File: config.mk
export PLATFORM = asap7
export DESIGN_NAME = mux_scan
export DESIGN_NICKNAME = d
export VERILOG_FILES = /design/src/rtl/mux_scan.sv
export SDC_FILE = /design/constraint.sdc
export NUM_CORES = 1
export LEC_CHECK = 0
export ABC_AREA = 1
export BUFFER_PORTS_ARGS = -buffer_cell BUFx2_ASAP7_75t_R
export CORE_MARGIN = 1
export CORE_UTILIZATION = 30
export CORNER = BC
export DETAILED_ROUTE_END_ITERATION = 8
export PLACE_DENSITY = 0.51
export SYNTH_ARGS = -nofsm -noshare
export SYNTH_HDL_FRONTEND = slang
export SYNTH_SLANG_ARGS = --single-unit
File: constraint.sdc
# times in ps, capacitances in fF
create_clock -name clk -period 200 [get_ports clk]
set_input_delay 10 -clock clk [delete_from_list [all_inputs] [get_ports clk]]
set_output_delay 10 -clock clk [all_outputs]
set_load 10 [all_outputs]
File: src/rtl/mux_scan.sv
// Registered N-channel multiplexer with manual select and auto-scan (dwell per channel).
// Optional registered even-parity output out_par when MUX_SCAN_PARITY_EN is defined.
module mux_scan #(
  parameter int unsigned N_CH  = 4,
  parameter int unsigned W     = 1,
  parameter int unsigned DWELL = 4,
  localparam int unsigned SEL_W = (N_CH > 2) ? $clog2(N_CH) : 1
) (
  input  logic              clk,
  input  logic              rst_n,
  input  logic [N_CH*W-1:0] in_data,
  input  logic [SEL_W-1:0]  sel,
  input  logic              mode,
  input  logic              en,
  output logic [W-1:0]      out,
  output logic [SEL_W-1:0]  out_ch,
  output logic              out_valid
`ifdef MUX_SCAN_PARITY_EN
  ,output logic             out_par
`endif
);

  localparam int unsigned CNT_W = 8;
  localparam logic [1:0] IDLE   = 2'd0;
  localparam logic [1:0] MANUAL = 2'd1;
  localparam logic [1:0] SCAN   = 2'd2;

  logic [1:0]       state, state_nxt;
  logic [SEL_W-1:0] scan_ch, scan_ch_nxt, cur_ch, mux_idx, out_ch_nxt;
  logic [CNT_W-1:0] dwell_cnt, dwell_nxt, cur_dwell;
  logic [W-1:0]     mux_data, out_nxt;
  logic             idx_ok, out_valid_nxt;

  // State register
  always_ff @(posedge clk or negedge rst_n) begin
    if (!rst_n) state <= IDLE;
    else        state <= state_nxt;
  end

  // Next state plus next datapath values; outputs follow the state being entered
  always_comb begin
    state_nxt     = state;
    scan_ch_nxt   = scan_ch;
    dwell_nxt     = dwell_cnt;
    out_nxt       = out;
    out_ch_nxt    = out_ch;
    out_valid_nxt = 1'b0;
    cur_ch        = scan_ch;
    cur_dwell     = dwell_cnt;
    mux_idx       = sel;
    mux_data      = '0;
    idx_ok        = 1'b0;

    case (state)
      IDLE, MANUAL, SCAN: begin
        if (!en)       state_nxt = IDLE;
        else if (mode) state_nxt = SCAN;
        else           state_nxt = MANUAL;
      end
      default: state_nxt = IDLE;
    endcase

    // Any entry into SCAN restarts the sweep at channel 0, dwell 0
    if (state != SCAN) begin
      cur_ch    = '0;
      cur_dwell = '0;
    end
    if (state_nxt == SCAN) mux_idx = cur_ch;

    for (int unsigned k = 0; k < N_CH; k++) begin
      if (mux_idx == SEL_W'(k)) begin
        mux_data = in_data[k*W +: W];
        idx_ok   = 1'b1;
      end
    end

    case (state_nxt)
      MANUAL: begin
        out_nxt       = idx_ok ? mux_data : '0;
        out_ch_nxt    = sel;
        out_valid_nxt = idx_ok;
      end
      SCAN: begin
        out_nxt       = mux_data;
        out_ch_nxt    = cur_ch;
        out_valid_nxt = 1'b1;
        if (cur_dwell == CNT_W'(DWELL - 1)) begin
          dwell_nxt   = '0;
          scan_ch_nxt = (cur_ch == SEL_W'(N_CH - 1)) ? '0 : cur_ch + SEL_W'(1);
        end else begin
          dwell_nxt   = cur_dwell + CNT_W'(1);
          scan_ch_nxt = cur_ch;
        end
      end
      default: ;
    endcase
  end

  // Datapath and output registers
  always_ff @(posedge clk or negedge rst_n) begin
    if (!rst_n) begin
      out       <= '0;
      out_ch    <= '0;
      out_valid <= 1'b0;
      scan_ch   <= '0;
      dwell_cnt <= '0;
    end else begin
      out       <= out_nxt;
      out_ch    <= out_ch_nxt;
      out_valid <= out_valid_nxt;
      scan_ch   <= scan_ch_nxt;
      dwell_cnt <= dwell_nxt;
    end
  end

`ifdef MUX_SCAN_PARITY_EN
  always_ff @(posedge clk or negedge rst_n) begin
    if (!rst_n) out_par <= 1'b0;
    else        out_par <= ^out_nxt;
  end
`endif

endmodule

Word level (Yosys, flattened, before mapping) --
Cells that the tools add are included.
Storage, ports and cells: flip-flop bits (word level) 16, input port bits 10, word-level logic and storage cells 43
Cells by class: $add $sub $neg 2, equal/unequal tests 10, multiplexer cells 21, reductions and logical operators 4
Operator list (count):
- 2-to-1 mux 8 bit | 2
- 2-to-1 mux 2 bit | 7
- equality test 2 bit (second input constant) | 5
- 2-to-1 mux 1 bit | 9
- adder 8 x 1 -> 8 bit (second input constant) | 1
- equality test 8 x 2 -> 1 bit (second input constant) | 1
- equality test 2 x 1 -> 1 bit (second input constant) | 3
- logical NOT 2 bit | 2
- case mux 1 bit (2 select lines) | 2
- case mux 2 bit (2 select lines) | 1
- OR reduction 3 bit | 1
- adder 2 x 1 -> 2 bit (second input constant) | 1
- != test 2 bit (second input constant) | 1
- nonzero test 2 bit | 1

Longest topological paths before layout --
Gate-level depths: netlist of the first run.
word-level depth 12, gate-level depth with buffers 9, gate-level depth less buffers 9

Worst setup path after synthesis of the first run --
Ideal clock, no wire load.
path kind flip-flop to flip-flop, start reg state[0], end reg scan_ch[1], data arrival time 173.4 ps, required time 185.3 ps, slack 11.9 ps, cell stages (with the launch flop) 6, period minus slack after synthesis 188.1 ps, cell sequence DFFASRHQNx1 > OAI21x1 > NOR2x2 > BUFx6f > AO21x1 > XOR2x2
On the way: elaborated cells between the ends (all ways) 14, those cells by class add/sub: 1; eq/ne: 6; mux: 5; reduce/logical: 2
RTL lines:
- start, declared | RTL line 28 | logic [1:0] state, state_nxt;
- start signal, assigned | RTL line 37 | else state <= state_nxt;
- equality test 2 x 1 -> 1 bit, or another cell as far along | RTL line 54 | case (state)
- OR reduction 3 bit (*) | RTL line 54
- 2-to-1 mux 2 bit (*) | RTL line 54
- net state_nxt[1] | RTL line 28
- equality test 2 bit (*) | RTL line 77 | case (state_nxt)
- end signal, assigned | RTL line 111 | scan_ch <= scan_ch_nxt;
- end, declared | RTL line 29 | logic [SEL_W-1:0] scan_ch, scan_ch_nxt, cur_ch, mux_idx, out_ch_nxt;
Mark *: on every way through the listed nets, which the timed path passes. The rest lies on a longest branch. A chain may end at the register's enable or synchronous reset.

Worst setup path after layout of the first run --
start reg state[1], end reg dwell_cnt[7]
On the way: word-level cells in the longest chain between the ends 4, elaborated cells between the ends (all ways) 11, those cells by class add/sub: 1; eq/ne: 5; mux: 3; reduce/logical: 2
Ends and longest elaborated chain:
- != test 2 bit, or another cell as far along | RTL line 64 | if (state != SCAN) begin
- 2-to-1 mux 8 bit / OR reduction 3 bit (equally long branches) | RTL line 64, 54
- adder 8 x 1 -> 8 bit, or another cell as far along | RTL line 91 | dwell_nxt = cur_dwell + CNT_W'(1);
- 2-to-1 mux 8 bit / equality test 2 bit (equally long branches) | RTL line 87, 77
- end signal, assigned | RTL line 112 | dwell_cnt <= dwell_nxt;
- end, declared | RTL line 30 | logic [CNT_W-1:0] dwell_cnt, dwell_nxt, cur_dwell;
Several ways; a longest one is shown, not always the timed one.

==> key figures, run 1 <==
Run status
  • Outcome: completed

Min path
  • Hold path cells: 5
  • Worst hold path type: in2reg
  • WHS Endpoint: out
  • Min-delay src: sel[0]

Detailed routing
  • Drt via density: slightly below 5
  • Routed wl M3: roughly 110 um
  • DR WL M4: 16 um
  • WL M2: a little under 100 um
  • Wirelength per Cell: between 1 and 1.5 um
  • Pre-Repair DR Iteration Count: 2
  • Post-route DRC: 0
  • Antenna-violating nets left: 0
  • DR iter-0 viols: 9
  • Vias: 989
  • Routed Wire Length: 239 um

Cells and area
  • Final Util: 0.396
  • Seq. cell area: 6.07 um^2
  • Multi-input combinational cell area: approximately 7.7 um^2
  • Share of cells above drive strength 1: 0.280
  • # diodes: 0
  • Nets: 161
  • Fillers: 256
  • Area growth syn-to-layout: 25.3%

Power
  • PwrDens: roughly 13,000 nW/um^2
  • Combinational share of power: 0.285
  • Clock power share: 0.329
  • Register share of total power: 0.386
  • Switch Pwr: 91.1 uW
  • Pint: 157 uW
  • P_leak: between 0.008 and 0.009 uW
  • Sw Share: 0.367
  • VDD IR max: 2.15 mV

Synthesis
  • Synth area leader: DFFASRHQNx1
  • Mapped Area: 15.0 um^2
  • Async S/R FF share, synth: 1.00
  • Yosys warning total: 1
  • Area contributors post-synth: DFFASRHQNx1 (41%), NAND2x1 (8.8%), NOR2x1 (7.0%), OAI21x1 (6.2%), AND3x1 (4.7%)
  • Yosys reg bits: 16
  • Synth cell types: 20
  • Synth cell count leaders: DFFASRHQNx1 (16), INVx1 (16), NAND2x1 (15)
  • Part of the Yosys area used for sequential elements: 0.405
  • Mean Syn Cell Area: 0.134 um^2
  • Ys flop type: DFFASRHQNx1
  • Post-synth top area share: 0.405
  • Cells after synthesis: 112

STA
  • Final hold viol count: 0
  • Slew margin rel.: 0.839
  • Fin Clk Skew: 2.07 ps
  • Slew Viols, Final: 0
  • Number of setup violations in the final report: 0
  • Setup TNS: 0 ps
  • Worst-margin pin slew: just over 50 ps
  • RSZ-0062 raised after global routing: no
  • Max Freq: 5.28 GHz
  • Tmin final: around 190 ps
  • Final hold slack: 1.77 ps
  • Final Cycle Share: 0.948

Setup path
  • CP startpoint kind: flop
  • Slack of the worst reg-to-reg path: 10 ps
  • CP arrival: 209 ps
  • Crit end category: flop
  • Worst R2R Start: state[1]
  • Kind of critical path: reg2reg
  • Worst EP required: approximately 220 ps
  • Critical Path Fanout Max: 12
  • Crit Reg-Reg Endpoint: dwell_cnt[7]
  • Crit path from: state[1]
  • R2r worst-path depth: 6

Floorplanning
  • Die ar.: just over 80 um^2
  • Io pins: 14
  • FP Rows: 25
  • Core ar.: 47.4 um^2
  • Die Span Y: about 9.1 um
  • Die X: 9.06 um
  • Initial Util: 0.316

CTS
  • CTS Root Cell: BUFx2
  • H-tree Lvls: 1
  • Sink Count: 16
  • Post-CTS Resized: 0
  • Clk Latency, worst-skew pair: 32 ps
  • CTS Hold Bufs: 5
  • Clk slew on worst S/H paths: 21 ps
  • Clk buf depth: 2
  • CTS tree: built
  • Total CTS buffers: 3
  • Post-CTS setup buffer count: 0

Global route
  • Largest net degree at the start of global routing: 17
  • Total GRT Usage: 0.0410
  • Vias in the first global route: ~950
  • Total grt overflow: 0
  • First-pass GRT wire length: between 400 and 500 um

Placed design
  • Port-buffer cells: 13
  • Routability cong.: 0.505
  • HPWL after DPL: about 200 um

Job
  • Max-cap violations: 0
layout by cell type (no fill, tap or decap):
master,instances
BUFx2,21
INVx1,16
DFFASRHQNx1,16
TIEHIx1,16
NAND2x1,15
NOR2x1,12
OAI21x1,8
AND3x1,8
AO21x1,8
AOI21x1,6
AND2x2,5
NAND2x2,3
XOR2x2,3
BUFx3,3
INVx2,2
AND4x2,2
NOR2x2,1
XNOR2x1,1
XOR2x1,1
NOR3x1,1
OA21x2,1
BUFx8,1
logic make-up after synthesis:
logic type,Yosys count,synth area share
simple gates,47,0.299
compound gates,23,0.163
buf+inv,20,0.0741
flops,16,0.405
xor+xnor,5,0.0556
other cells,1,0.00292
how the worst max path moves through the flow:
stage / to / cells after the start
floorplan: scan_ch[1] / 5
global placement: dwell_cnt[7] / 6
detailed placement: dwell_cnt[7] / 8
CTS: dwell_cnt[7] / 8
global route: dwell_cnt[7] / 6
finish: dwell_cnt[7] / 6
final cells by class:
type	count	share of cell area
multi-input combinational	75	0.413
sequential	16	0.323
timing repair buffer	21	0.0840
clock buffer	4	0.0210
tie	16	0.0373
tap	50	0.0778
inverter	18	0.0435
power by group through the flow:
stage	combinational (uW)	sequential [uW]	clock (uW)
after floorplan	55.2	97.8	0
after global placement	68.7	98.3	0
after detailed placement	68.9	98.4	0
after CTS	71.2	95.7	85.0
after global routing	74.3	96.1	86.9
final	70.7	95.7	81.6
worst max-delay path, cell delays in order (launching register included):
cell and delay (ps):
DFFASRHQNx1 54, INVx2 14, NAND2x2 20, NOR2x1 19, AND3x1 28, AND3x1 24, XNOR2x1 16
sequential cells by signal (all words and copies together) (netlist names):
register	count
dwell_cnt	8
out	1
out_ch	2
out_valid	1
scan_ch	2
state	2
metal layers:
layer / GRT usage / part of all wire / up-vias
M6: 0 / 0 / 0
M7: 0 / 0 / -
M5: 0.0184 / 0.054 / 0
M4: 0.0109 / 0.067 / 13
M3: 0.0766 / 0.47 / 40
M2: 0.0945 / 0.41 / 528
M1: - / - / 408
per-stage QoR:
stage	power [uW]	worst slack, ps	std cells	instance area (um^2)
finish	248	10.5	200	18.7
global route	257	2.32	200	18.7
CTS	252	11.2	200	18.7
detailed placement	167	13.7	191	18.0
global placement	167	15.0	191	18.0
floorplan	153	11.9	127	15.6
No activity file was read; power rests on OpenSTA's default activity.
==> run 2, diff against run 1 <==
- BUFFER_PORTS_ARGS: -buffer_cell BUFx2_ASAP7_75t_R -> default
- DONT_BUFFER_PORTS: default -> 1
- PLACE_DENSITY: 0.51 -> 0.48
==> run 2 against run 1 <==
Compared with the run above: count of clock-buffer cells in the layout unchanged; critical endpoint unchanged; sequential power about the same; sequential share of layout area increased by 0.67 points; worst setup slack got worse by 2.3 ps; via count decreased by 2.2%; hold slack got worse by 0.70 ps; largest power group unchanged; highest routed layer unchanged.
==> key figures, run 2 (same netlist as run 1, synthesis figures left out) <==
Power
  • PwrDens: roughly 13,000 nW/um^2
  • P_leak: 0.00829 uW
  • VDD IR max: around 2 mV

Min path
  • Min-delay src: sel[0]
  • Worst hold path type: in2reg
  • Hold path cells: 5
  • WHS Endpoint: out

Setup path
  • Critical Path Fanout Max: 12
  • Crit Reg-Reg Endpoint: dwell_cnt[7]
  • Slack of the worst reg-to-reg path: ~8 ps
  • Crit path from: state[1]
  • Crit-path max cell delay: 54 ps
  • R2r worst-path depth: 6
  • WP buf/inv: 1
  • Worst EP required: 220 ps
  • Kind of critical path: reg2reg
  • CP arrival: 212 ps
  • Crit end category: flop
  • Crit-path cells: INVx2, NAND2x2, NOR2x1, AND3x1, AND3x1, XNOR2x1
  • Crit-path leading delay family: simple AND/OR/NAND/NOR gates
  • Worst R2R Start: state[1]
  • CP startpoint kind: flop
  • Worst path most repeated cell: AND3x1
  • CP max stage cell: DFFASRHQNx1

STA
  • RSZ-0062 raised after global routing: no
  • Slew Viols, Final: 0
  • Setup TNS: 0 ps
  • Max Freq: 5.21 GHz
  • Slew margin rel.: 0.775
  • Fin Clk Skew: 2.37 ps
  • Tmin final: 192 ps
  • Final Cycle Share: 0.959
  • Number of setup violations in the final report: 0
  • Final hold viol count: 0
  • Worst-margin pin slew: approximately 72 ps

Global route
  • Total GRT Usage: 0.0419
  • GRT M2 Usage: 0.0965
  • First-pass GRT wire length: approximately 420 um
  • Busiest grt layer: M2
  • Vias in the first global route: slightly below 1,000
  • M4 usage: 0.0103
  • Largest net degree at the start of global routing: 18
  • GRT M3 Usage: 0.0798
  • Total grt overflow: 0

Cells and area
  • # diodes: 0
  • Cell Count, Final, Fillers Out: 195
  • Final Util: 0.388
  • Commonest non-fill, non-tap cells in the layout: BUFx2 (17), INVx1 (16), DFFASRHQNx1 (16), TIEHIx1 (16), NAND2x1 (15)
  • Area growth syn-to-layout: 22.8%
  • Share of cells above drive strength 1: 0.255
  • Commonest non-fill, non-tap cell in the layout: BUFx2
  • Nets: around 160
  • Reg with most FFs: dwell_cnt
  • Largest register FFs: 8

Floorplanning
  • Initial Util: 0.316
  • Die ar.: 82.1 um^2
  • FP Rows: 25
  • Die Span Y: 9.06 um
  • Die X: a little over 9 um
  • Core ar.: 47.4 um^2
  • Io pins: 14

CTS
  • CTS Root Cell: BUFx2
  • CTS tree: built
  • Clk Latency, worst-skew pair: 32 ps
  • H-tree Lvls: 1
  • Clk buf depth: 2
  • Total CTS buffers: 3
  • Clk slew on worst S/H paths: slightly above 20 ps
  • Sink Count: 16

Run status
  • Outcome: completed

Detailed routing
  • Antenna-violating nets left: 0
  • Vias: 967
  • Wirelength per Cell: 1.30 um
  • Routed Wire Length: 253 um
  • Pre-Repair DR Iteration Count: 2
  • Drt via density: just under 5
  • Post-route DRC: 0
  • DR iter-0 viols: 2

Placed design
  • HPWL after DPL: 193 um
  • Port-buffer cells: 0
  • Routability cong.: 0.508
  • # placed instances: 177

Job
  • Max-cap violations: 0
-- run 2: changes by cell type in the layout (fill, tap and decap cells not counted) --
cell	delta
BUFx3	-1
BUFx2	-4
-- run 2: what timing repair did --
| action | CTS | global route |
|---|---|---|
| resized for setup | 0 | 0 |
| hold endpoints to repair | 23 | 0 |
| hold buffers | 14 | 0 |
| setup buffers | 0 | 0 |
-- run 2: report_power, final --
part / internal [uW] / switching [uW]
Combinational: 20.3 / 46.5
Clock: 42.7 / 39.7
Sequential: 90.6 / 5.03
-- run 2: area by class of cell --
type,instances,area (um^2)
clock buffer,4,0.394
fill,254,29.0
inverter,18,0.816
multi-input combinational,75,7.74
sequential,16,6.07
tap,50,1.46
tie,16,0.700
timing repair buffer,16,1.20
-- run 2: metrics by stage --
step                      hold WS, ps  total power [uW]  worst slack (ps)  area, um^2
after floorplan                 -6.90               153              11.9        15.6
after global placement          -6.39               156              13.1        17.0
after detailed placement        -6.44               156              11.3        17.0
after CTS                      0.0928               248              8.71        18.4
after global routing            0.475               255              1.30        18.4
final                            1.07               245              8.18        18.4
-- run 2: worst max path at each step --
stage / depth (start not counted) / slack [ps] / end
3_5_place_dp: 8 / 11 / dwell_cnt[7]
5_1_grt: 8 / 1 / dwell_cnt[7]
2_1_floorplan: 5 / 12 / scan_ch[1]
6_report: 6 / 8 / dwell_cnt[7]
4_1_cts: 8 / 9 / dwell_cnt[7]
3_3_place_gp: 8 / 13 / dwell_cnt[7]
-- run 2: routing by layer --
metal	vias up	share of wire	routed length [um]
M1	396	-	-
M2	536	0.43	109
M3	20	0.48	121
M4	15	0.032	8
M5	0	0.051	13
M6	0	0	0
M7	-	0	0
-- run 2: tightest hold or removal path, delay by kind of cell --
kind | cells | cell delay, ps
AOI/OAI and AO/OA | 4 | 26
buffers and inverters | 1 | 11
